**src/rtl/apb_pkg.sv**
```systemverilog
// Shared state encoding, default address map and slave slot names for the
// APB master bridge.
package apb_pkg;

    typedef enum logic [1:0] {IDLE, SETUP, ACCESS, DERR} apb_state_e;

    localparam logic [31:0] SLV_BASE      = 32'h1000_0000;
    localparam int          SLV_SPAN_LOG2 = 12;

    localparam int RAM  = 0;
    localparam int GPO  = 1;
    localparam int GPI  = 2;
    localparam int GPIO = 3;

endpackage

```
**src/rtl/apb_addr_decoder.sv**
```systemverilog
// Combinational address decoder: maps a byte address onto one of NUM_SLV
// equal-sized windows above SLV_BASE, giving a one-hot select, index and hit.
module apb_addr_decoder #(
    parameter int                NUM_SLV       = 4,
    parameter int                ADDR_W        = 32,
    parameter logic [ADDR_W-1:0] SLV_BASE      = apb_pkg::SLV_BASE,
    parameter int                SLV_SPAN_LOG2 = apb_pkg::SLV_SPAN_LOG2,
    parameter int                IDX_W         = (NUM_SLV > 1) ? $clog2(NUM_SLV) : 1
) (
    input  logic [ADDR_W-1:0]  addr,
    output logic [NUM_SLV-1:0] sel,
    output logic [IDX_W-1:0]   idx,
    output logic               hit
);

    logic [ADDR_W-1:0] slot;

    always_comb begin
        // NOTE: every output gets a default before any branch, so no path
        // leaves a signal unassigned and no latch is inferred.
        sel  = '0;
        idx  = '0;
        hit  = 1'b0;
        slot = (addr - SLV_BASE) >> SLV_SPAN_LOG2;
        // The lower-bound test matters: below the base the subtraction wraps.
        if (addr >= SLV_BASE && slot < ADDR_W'(NUM_SLV)) begin
            hit      = 1'b1;
            idx      = IDX_W'(slot);
            sel[idx] = 1'b1;
        end
    end

endmodule

```
**src/rtl/apb_master_nslv.sv**
```systemverilog
// APB3 master bridge: one CPU request at a time onto NUM_SLV decoded slaves,
// with wait states, PSLVERR forwarding and decode errors. Defining
// APB_TIMEOUT_EN adds an abort of ACCESS phases that exceed TIMEOUT_CYC.
module apb_master_nslv
    import apb_pkg::apb_state_e, apb_pkg::IDLE, apb_pkg::SETUP, apb_pkg::ACCESS, apb_pkg::DERR;
#(
    parameter int                NUM_SLV       = 4,
    parameter int                ADDR_W        = 32,
    parameter int                DATA_W        = 32,
    parameter logic [ADDR_W-1:0] SLV_BASE      = apb_pkg::SLV_BASE,
    parameter int                SLV_SPAN_LOG2 = apb_pkg::SLV_SPAN_LOG2,
    parameter int                TIMEOUT_CYC   = 16
) (
    input  logic                      PCLK,
    input  logic                      PRESET,
    input  logic                      req,
    input  logic                      write,
    input  logic [ADDR_W-1:0]         addr,
    input  logic [DATA_W-1:0]         wdata,
    output logic [DATA_W-1:0]         rdata,
    output logic                      ready,
    output logic                      err,
    output logic                      busy,
    output logic [ADDR_W-1:0]         PADDR,
    output logic                      PWRITE,
    output logic [DATA_W-1:0]         PWDATA,
    output logic                      PENABLE,
    output logic [NUM_SLV-1:0]        PSEL,
    input  logic [NUM_SLV*DATA_W-1:0] PRDATA,
    input  logic [NUM_SLV-1:0]        PREADY,
    input  logic [NUM_SLV-1:0]        PSLVERR
);

    localparam int IDX_W = (NUM_SLV > 1) ? $clog2(NUM_SLV) : 1;

    apb_state_e         state;
    logic [IDX_W-1:0]   idx_q;
    logic [NUM_SLV-1:0] dec_sel;
    logic [IDX_W-1:0]   dec_idx;
    logic               dec_hit;

    logic               pready_sel;
    logic               pslverr_sel;
    logic [DATA_W-1:0]  prdata_sel;

`ifdef APB_TIMEOUT_EN
    localparam int              TO_W    = $clog2(TIMEOUT_CYC + 1);
    localparam logic [TO_W-1:0] TO_LAST = TO_W'(TIMEOUT_CYC - 1);
    logic [TO_W-1:0] tcnt;
`else
    localparam int unused_timeout_cyc = TIMEOUT_CYC;
`endif

    apb_addr_decoder #(
        .NUM_SLV       (NUM_SLV),
        .ADDR_W        (ADDR_W),
        .SLV_BASE      (SLV_BASE),
        .SLV_SPAN_LOG2 (SLV_SPAN_LOG2),
        .IDX_W         (IDX_W)
    ) u_dec (
        .addr (addr),
        .sel  (dec_sel),
        .idx  (dec_idx),
        .hit  (dec_hit)
    );

    // Only the addressed slave's response is ever looked at.
    assign pready_sel  = PREADY[idx_q];
    assign pslverr_sel = PSLVERR[idx_q];
    assign prdata_sel  = PRDATA[idx_q*DATA_W +: DATA_W];

    always_ff @(posedge PCLK) begin
        // NOTE: all registered state uses non-blocking assignment so every
        // read in this block sees the value from before the clock edge.
        if (!PRESET) begin
            state   <= IDLE;
            idx_q   <= '0;
            PSEL    <= '0;
            PENABLE <= 1'b0;
            PADDR   <= '0;
            PWRITE  <= 1'b0;
            PWDATA  <= '0;
            ready   <= 1'b0;
            err     <= 1'b0;
            rdata   <= '0;
            busy    <= 1'b0;
`ifdef APB_TIMEOUT_EN
            tcnt    <= '0;
`endif
        end else begin
            ready <= 1'b0;
            err   <= 1'b0;
            rdata <= '0;
            case (state)
                IDLE: begin
                    if (req) begin
                        PADDR  <= addr;
                        PWRITE <= write;
                        if (write) PWDATA <= wdata;
                        idx_q  <= dec_idx;
                        busy   <= 1'b1;
                        if (dec_hit) begin
                            PSEL  <= dec_sel;
                            state <= SETUP;
                        end else begin
                            state <= DERR;
                        end
                    end
                end
                SETUP: begin
                    PENABLE <= 1'b1;
                    state   <= ACCESS;
`ifdef APB_TIMEOUT_EN
                    tcnt    <= '0;
`endif
                end
                ACCESS: begin
                    // A slave answering on the last permitted cycle still completes.
                    if (pready_sel) begin
                        PSEL    <= '0;
                        PENABLE <= 1'b0;
                        busy    <= 1'b0;
                        ready   <= 1'b1;
                        err     <= pslverr_sel;
                        rdata   <= PWRITE ? '0 : prdata_sel;
                        state   <= IDLE;
                    end
`ifdef APB_TIMEOUT_EN
                    else if (tcnt == TO_LAST) begin
                        PSEL    <= '0;
                        PENABLE <= 1'b0;
                        busy    <= 1'b0;
                        ready   <= 1'b1;
                        err     <= 1'b1;
                        state   <= IDLE;
                    end else begin
                        tcnt <= tcnt + TO_W'(1);
                    end
`endif
                end
                DERR: begin
                    busy  <= 1'b0;
                    ready <= 1'b1;
                    err   <= 1'b1;
                    state <= IDLE;
                end
                default: state <= IDLE;
            endcase
        end
    end

endmodule

```
**config.mk**
```make
export PLATFORM = asap7
export DESIGN_NAME = apb_master_nslv
export DESIGN_NICKNAME = d
export VERILOG_FILES = /design/src/rtl/apb_pkg.sv /design/src/rtl/apb_addr_decoder.sv /design/src/rtl/apb_master_nslv.sv
export SDC_FILE = /design/constraint.sdc
export NUM_CORES = 1
export LEC_CHECK = 0
export BUFFER_PORTS_ARGS = -buffer_cell BUFx2_ASAP7_75t_R
export CAP_MARGIN = 20
export CORE_ASPECT_RATIO = 1.25
export CORE_UTILIZATION = 35
export CORNER = TC
export DETAILED_ROUTE_END_ITERATION = 10
export GPL_TIMING_DRIVEN = 1
export MAX_ROUTING_LAYER = M5
export SETUP_SLACK_MARGIN = 40.0
export SLEW_MARGIN = 15
export SYNTH_ARGS = -nofsm -noshare
export SYNTH_HDL_FRONTEND = slang
export SYNTH_SLANG_ARGS = --single-unit
```
**constraint.sdc**
```tcl
# times in ps, capacitances in fF
create_clock -name PCLK -period 600 [get_ports PCLK]
set_input_delay 30 -clock PCLK [delete_from_list [all_inputs] [get_ports PCLK]]
set_output_delay 30 -clock PCLK [all_outputs]
set_load 1 [all_outputs]
```
* Word-level counts from Yosys, hierarchy flattened
Cells that the tools add are included.
** Word-level totals
- Flip-flop bits (word level) :: 109
- Input bits :: 204
- Output and inout bits :: 105
- Word-level logic and storage cells :: 65
** Cells by class
- Add/subtract/negate cells :: 1
- Order comparisons :: 5
- Eq/ne operators :: 6
- Shifts and indexed selects :: 1
- Mux-type cells :: 25
- Bitwise gates (word level) :: 3
- Reduce and logical (&&, ||, !) cells :: 13
** Operators by type and width (count)
- indexed part select 128 x 8 -> 32 bit :: 1
- greater-or-equal comparator 32 x 29 -> 1 bit, second input constant :: 1
- subtractor 32 x 29 -> 32 bit, second input constant :: 1
- < comparator 20 x 3 -> 1 bit, second input constant :: 1
- two-way mux 4 bit :: 4
- two-way mux 1 bit :: 8
- two-way mux 2 bit :: 4
- case mux 2 bit (4 select lines) :: 1
- case mux 4 bit (2 select lines) :: 1
- < comparator 2 x 3 -> 1 bit, second input constant :: 2
- != test 2 bit, second input constant :: 3
- case mux 1 bit (2 select lines) :: 3
- AND reduction 2 bit :: 3
- AND reduction 3 bit :: 2
- binary-select mux 1 bit (select 2 bit) :: 2
- == test 2 bit, second input constant :: 2
- AND reduction 4 bit :: 1
- nonzero test 2 bit :: 2
- OR reduction 4 bit :: 1
- NOT 1 bit :: 3
- case mux 1 bit (3 select lines) :: 1
- nonzero test 3 bit :: 1
- demux 1 bit (select 2 bit) :: 1
- == test 2 x 1 -> 1 bit, second input constant :: 1
- 3 further kinds :: 4

* Logic depth before layout (Yosys ltp)
Gate-level depths: netlist of run 1.
- Depth after elaboration :: 9
- Mapped depth :: 7
- Depth with buffers taken out :: 5

* By module
Synthesis of run 1 repeated with hierarchy kept, for this count alone.
** Unflattened totals
- Cells, all modules :: 694
- Area, all modules :: 80.875 µm²
** By module, submodules not included
- apb_master_nslv :: times used 1, cells an instance 673, area each 77.711 µm², sequential area each 31.784 µm²
- apb_addr_decoder :: times used 1, cells an instance 21, area each 3.164 µm², sequential area each 0.000 µm²

* Worst setup path after synthesis of run 1
Ideal clock, no wire load.
- Path kind :: reg2reg
- Start :: register idx_q[0]
- End :: register rdata[0]
- Library setup time :: 20.1 ps
- Arrival :: 240.9 ps
- Required time :: 579.9 ps
- Path slack :: 338.9 ps
- Cell stages (with the launch flop) :: 8
- Path buffers :: 2
- Clock period less this slack :: 261.1 ps
- Path through :: DFFHQNx1 -> BUFx6f -> INVx5 -> OA211x2 -> NOR2x2 -> AND5x2 -> BUFx6f -> OA211x2
** On the way
- Cells in the longest elaborated chain, start to end :: 4
- Elaborated cells between the ends (all ways) :: 5
- Those cells by class :: 1 x shift; 2 x mux; 1 x bitwise; 1 x reduce/logical
** RTL lines
- from (decl) :: line apb_master_nslv.sv:37 : logic [IDX_W-1:0] idx_q;
- from (signal assigned) :: line apb_master_nslv.sv:100 : idx_q <= dec_idx;
- branches (longest 4 deep; another with indexed part select 128 x 8 -> 32 bit)
- to (signal assigned) :: line apb_master_nslv.sv:125 : rdata <= PWRITE ? '0 : prdata_sel;
- to (decl) :: line apb_master_nslv.sv:20 : output logic [DATA_W-1:0] rdata,
Several ways; the timed one is not identified. The select of a mux whose other input is x is not followed.
A chain may end at the register's enable or synchronous reset.

* Worst setup path after layout of run 1
- Start :: register idx_q[1]
- End :: register rdata[27]
The elaborated chain is that of the path after synthesis.

==> results of run 1 <==
==> worst paths after layout <==
kind,startpoint,to,slack (ps),depth (start not counted)
min reg2reg,PADDR[12]$_SDFFE_PN0P_,PADDR[12]$_SDFFE_PN0P_,76,2
max reg2reg,idx_q[1]$_SDFFE_PN0P_,rdata[27]$_SDFF_PP0_,226,6
max,idx_q[1]$_SDFFE_PN0P_,rdata[27]$_SDFF_PP0_,226,6
min,wdata[7],PWDATA[7]$_SDFFE_PN0P_,5,3
==> cells in the final DEF, fill, tap and decap left out, drive strengths merged <==
master	count
OR4	4
AND5	5
OAI21	2
OA211	102
NAND2	7
NOR2	6
CKINVDC	2
OA31	1
INV	116
AND2	71
OA21	15
OR5	1
OR3	1
OR2	64
AO21	99
AND3	4
DFFHQN	109
BUF	402
==> power breakdown <==
part           switching, mW  internal [mW]  leakage, nW
sequential           0.00440          0.231         24.4
clock                 0.0768         0.0580         2.71
combinational         0.0451         0.0731         73.5
==> final cells by class <==
type                    instances  area, sq um  share of cell area
multi-input cells             382         37.3               0.343
inverters                     114         5.06              0.0466
flip-flops and latches        109         31.8               0.293
repair buffers                390         28.5               0.262
clock buffers                  12         1.68              0.0154
well taps                     122         3.56              0.0327
clock inverters                 4        0.816             0.00751
==> cell families (layout without fill, tap and decap cells) <==
family | after synthesis | after routing | share of synthesized area
AOI/OAI and AO/OA | 219 | 219 | 0.288
buffers and inverters | 167 | 520 | 0.118
DFF | 109 | 109 | 0.406
and+or+nand+nor | 163 | 163 | 0.188
==> metal layers <==
| metal | vias up | share of wire |
|---|---|---|
| M6 | 0 | 0 |
| M2 | 3293 | 0.38 |
| M5 | 0 | 0.042 |
| M3 | 499 | 0.41 |
| M7 | - | 0 |
| M4 | 107 | 0.17 |
| M1 | 2859 | - |
==> synthesized netlist by cell type (all sizes together) <==
master  count
AND2       71
AND3        4
AND5        5
AO21       99
BUF        53
DFFHQN    109
INV       114
NAND2       7
NOR2        6
OA21       15
OA211     102
OA31        1
OAI21       2
OR2        64
OR3         1
OR4         4
OR5         1
==> state kept, by name (all words and copies together), names as in the netlist <==
signal   count
PADDR       32
PWDATA      32
rdata       32
PSEL         4
idx_q        2
state        2
PENABLE      1
PWRITE       1
busy         1
err          1
ready        1
==> worst max-delay path, cell delays in order (launching register included) <==
cell      delay, ps
DFFHQNx2         83
BUFx3            70
NAND2x1          16
OA211x2          47
NOR2x2           17
AND5x2           76
OA211x2          38
==> through the flow <==
stage | utilization | setup slack, ps | hold WS, ps | area (sq um) | total power, mW
floorplan | - | 339 | 48.7 | 78.3 | 0.314
global placement | 0.458 | 231 | 65.8 | 101 | 0.355
detailed placement | 0.458 | 228 | 65.8 | 101 | 0.355
CTS | 0.490 | 226 | 1.64 | 108 | 0.490
global route | 0.495 | 208 | 0.392 | 109 | 0.503
finish | 0.495 | 226 | 4.80 | 109 | 0.489
==> impl_results.md, run 1 <==
- Outcome: finished clean
- Reg clk slew, reported paths: roughly 33 ps
- RD Place Congestion: between 0.6 and 0.7
- Seq/Total Area, Yosys: 0.406
- WP data required: about 660 ps
- Final setup fails: 0
- Detailed placement HPWL: roughly 1.6 mm
- Min-delay worst type: in2reg
- Max FO, Critical Path: just under 60
- Post-cts sizing count: 0
- Hold buffer count at cts: 63
- First-pass GRT wire length: between 3 and 4 mm
- Die area: between 200 and 300 sq um
- H-tree levels: 3
- Number of max-cap violations: 0
- Die height: ~19 um
- Post-Syn Area per Cell: ~0.12 sq um
- Slew Viols, Final: 0
- Synthesized area: between 70 and 80 sq um
- Worst Setup End Kind: flip-flop
- Setup_tns: 0 ps
- ANT nets after route: 0
- Clock sink total: approximately 110
- DR iter-0 viols: 132
- I/O Buffers: just over 300
- Wire length on M2: about 800 um
- # IOs: roughly 310
- FF+latch count, synth: roughly 110
- Antenna diode count: 0
- Fmax: 2670 MHz
- Total CTS buffers: 9
- Synth warn: 1
- Core area: 220 sq um
- Crit path time final: ~370 ps
- Drt first pass iters: 4
- # nets final: between 1k and 1.5k
- Routed wire length per instance: 1.92 um
- Routed wl M4: ~380 um
- Vias/cell: 5.96
- Leading post-synthesis cells by cell area: DFFHQNx1, OA211x2, AO21x1, AND2x2, OR2x2
- Number of global-route vias before repair: between 6k and 7k
- Layout cell share with drive strength beyond 1: 0.657
- M2 Use GR: 0.194
- DRT Wirelength: 2.18 mm
- GRT overflow: 0
- Fin. Hold Viols: 0
- Clock Latency Late Sink: 68 ps
- Post-route clock period utilization: 0.623
- # DRC: 0
- CTS root buf: BUFx4
- Width of the die: between 15 and 20 um
- Fill cell count: around 1.2k
- Peak VDD IR: around 1400 uV
- Maximum clock path buffer count: 2
- Area share of the largest cell type after synthesis: 0.406
- RSZ-0062 raised after global routing: false
- Kind of critical path: reg2reg
- M4 GRT Util: 0.0672
- Placed Instances: ~1.0k
- Syn Nets: between 800 and 900
- Setup Skew: between 5 and 6 ps
- Initial Utilization: 0.356
- Crit path DAT: about 430 ps
- Site row count: slightly above 60
- Final non-filler cell total: ~1.1k
- Layout Area Growth over Synthesis: 38.8%
- Leakage power: around 100 nW
- Grt peak-use layer: M2
- Post-Synthesis Cells: around 660
- Cell accounting for the most synthesized area: DFFHQNx1
- TritonCTS clock tree: done
- M3 usage: 0.157
- M3 WL post-DR: between 800 and 900 um
- DR vias: 6758
- Max-slew headroom: 0.285
- Slew @ Worst Pin: around 230 ps
- Yosys cell types: 22
- Largest net degree at the start of global routing: 78
- PwrDens: roughly 4500 nW/um^2
- GR Util All Layers: 0.117
- Post-CTS setup buffers: 0
- Worst Setup Start Kind: flip-flop
(Power assumes the default switching activity.)
==> run 2: changes to the inputs <==
--- a/config.mk
+++ b/config.mk
@@ -13,6 +13,7 @@
 export DETAILED_ROUTE_END_ITERATION = 10
 export GPL_TIMING_DRIVEN = 1
 export MAX_ROUTING_LAYER = M5
+export PLACE_DENSITY = 0.66
 export SETUP_SLACK_MARGIN = 40.0
 export SLEW_MARGIN = 15
 export SYNTH_ARGS = -nofsm -noshare
==> constraint.sdc (replaced) <==
# times in ps, capacitances in fF
create_clock -name PCLK -period 340 [get_ports PCLK]
set_input_delay 17 -clock PCLK [delete_from_list [all_inputs] [get_ports PCLK]]
set_output_delay 17 -clock PCLK [all_outputs]
set_load 1 [all_outputs]
==> run 2 against run 1 <==
Clock power rose by 50%. Core utilization rose by 3.2 points. Fmax rose by 32%. Critical endpoint is now rdata[24]$_SDFF_PP0_.
==> impl_results.md, run 2 (synthesis gave the netlist of run 1 again) <==
- Outcome: finished clean (unchanged)
- Min-delay worst type: in2reg (unchanged)
- Site row count: 61 (unchanged)
- TritonCTS clock tree: done (unchanged)
- Commonest cells after routing, fill and taps aside: BUFx2, INVx1, DFFHQNx1, OA211x2, AO21x1 (unchanged)
- Commonest non-fill, non-tap cell in the layout: BUFx2 (unchanged)
- Vias/cell: 5.84 (was 5.96)
- Dpl cell area: 102 sq um (was 101 sq um)
- Routed wl M4: 340 um (was 376 um)
- H-tree levels: 3 (unchanged)
- Width of the die: 15.4 um (unchanged)
- Die area: 288 sq um (unchanged)
- Reg clk slew, reported paths: 33 ps (about the same)
- Kind of critical path: reg2reg (unchanged)
- Area occupied by multi-input gates: 37.3 sq um (unchanged)
- Layout cell share with drive strength beyond 1: 0.686 (was 0.657)
- Layout Area Growth over Synthesis: 47.7% (was 38.8%)
- Crit path time final: 284 ps (was 374 ps)
- Total CTS buffers: 9 (unchanged)
- Clock Latency Late Sink: 68 ps (about the same)
- Routed wire length per instance: 1.80 um (was 1.92 um)
- Drt first pass iters: 4 (unchanged)
- # DRC: 0 (unchanged)
- Fmax: 3530 MHz (was 2670 MHz)
- Largest regs: PADDR x32, PWDATA x32, rdata x32 (unchanged)
- Core area: 220 sq um (unchanged)
- DR iter-0 viols: 102 (was 132)
- PwrDens: 7290 nW/um^2 (was 4500 nW/um^2)
- RD Place Congestion: 0.611 (was 0.626)
- Peak VDD IR: 2690 uV (was 1380 uV)
- Leakage power: 108 nW (was 101 nW)
- Die height: 18.7 um (unchanged)
- Final setup fails: 0 (unchanged)
- Max FO, Critical Path: 36 (was 59)
- Max-slew headroom: 0.645 (was 0.285)
- CP Launch Point: idx_q[1]$_SDFFE_PN0P_ (unchanged)
- Clock sink total: 109 (unchanged)
- ANT nets after route: 0 (unchanged)
- DR vias: 7163 (was 6758)
- I/O Buffers: 308 (unchanged)
- Worst Setup End Kind: flip-flop (unchanged)
- Design area: 116 sq um (was 109 sq um)
- First-pass GRT wire length: 3.42 mm (was 3.28 mm)
- # IOs: 309 (unchanged)
- CTS root buf: BUFx4 (unchanged)
- Setup WS post-layout: 56.4 ps (was 226 ps)
- RSZ-0062 raised after global routing: false (unchanged)
- Post-CTS setup buffers: 0 (unchanged)
- Antenna diode count: 0 (unchanged)
- DRT Wirelength: 2.21 mm (was 2.18 mm)
- Largest net degree at the start of global routing: 47 (was 78)
- Wire length on M2: 749 um (was 822 um)
- Worst Setup Start Kind: flip-flop (unchanged)
- # nets final: 1304 (was 1210)
- FF+latch area: 31.8 sq um (unchanged)
- Slew Viols, Final: 0 (unchanged)
- Setup Skew: 4.49 ps (was 5.24 ps)
- Post-route clock period utilization: 0.834 (was 0.623)
- Number of max-cap violations: 0 (unchanged)
- Detailed placement HPWL: 1.61 mm (was 1.63 mm)
- Maximum clock path buffer count: 2 (unchanged)
- M3 WL post-DR: 966 um (was 889 um)
- Crit path DAT: 349 ps (was 429 ps)
- Setup_tns: 0 ps (unchanged)
- GRT overflow: 0 (unchanged)
- Number of global-route vias before repair: 7232 (was 6590)
- Fill cell count: 1162 (was 1191)
- WP data required: 406 ps (was 655 ps)
- Fin. Hold Viols: 0 (unchanged)
- Min-delay src: PRESET (was wdata[7])
- Slew @ Worst Pin: 114 ps (was 229 ps)
- Initial Utilization: 0.356 (unchanged)
- Worst slack at placement: 50.5 ps (was 228 ps)
- GR Util All Layers: 0.121 (was 0.117)
- WHS: 5.70 ps (was 4.80 ps)
- Worst reg2reg startpoint: idx_q[1]$_SDFFE_PN0P_ (unchanged)
run 2: layout make-up:
class,count,area share
clock buffer,9,0.00794
clock inverter,7,0.0113
inverter,114,0.0437
multi-input combinational,382,0.322
sequential,109,0.275
tap,122,0.0308
timing repair buffer,484,0.309
run 2: critical path, cell delays in order (launching register included):
cell and delay (ps):
DFFHQNx2 77, BUFx3 50, INVx2 21, BUFx6f 29, AO21x1 31, OR2x2 22
OA211x2 34
run 2: worst paths after layout:
kind | to | slack, ps | depth (start not counted)
hold / removal | state[1]$_SDFFE_PN0P_ | 6 | 2
setup / recovery | rdata[24]$_SDFF_PP0_ | 56 | 6
setup reg to reg | rdata[24]$_SDFF_PP0_ | 56 | 6
hold reg to reg | PADDR[28]$_SDFFE_PN0P_ | 76 | 2
run 2: stage by stage:
stage | util | power [mW] | std cells
6_report | 0.526 | 0.844 | 1227
5_1_grt | 0.526 | 0.872 | 1227
4_1_cts | 0.526 | 0.848 | 1225
3_5_place_dp | 0.463 | 0.627 | 1050
3_3_place_gp | 0.463 | 0.626 | 1050
2_1_floorplan | - | 0.553 | 658
run 2: report_power, final:
group          leakage (nW)  switching, mW  internal [mW]
sequential             24.4        0.00646          0.408
clock                  1.89          0.141         0.0612
combinational          81.5         0.0845          0.142
total                   108          0.232          0.612
run 2: metal layers:
layer	global-route usage	share of wire	vias to the layer above
M4	0.0620	0.15	141
M1	-	-	3047
M2	0.178	0.34	3491
M3	0.177	0.44	484
M7	-	0	-
M5	0.0427	0.070	0
M6	-	0	0
run 2: what timing repair did:
action,CTS,global route
endpoints found under the setup margin,0,17
resized for setup,0,0
hold buffers,159,2
endpoints found under the hold margin,100,2
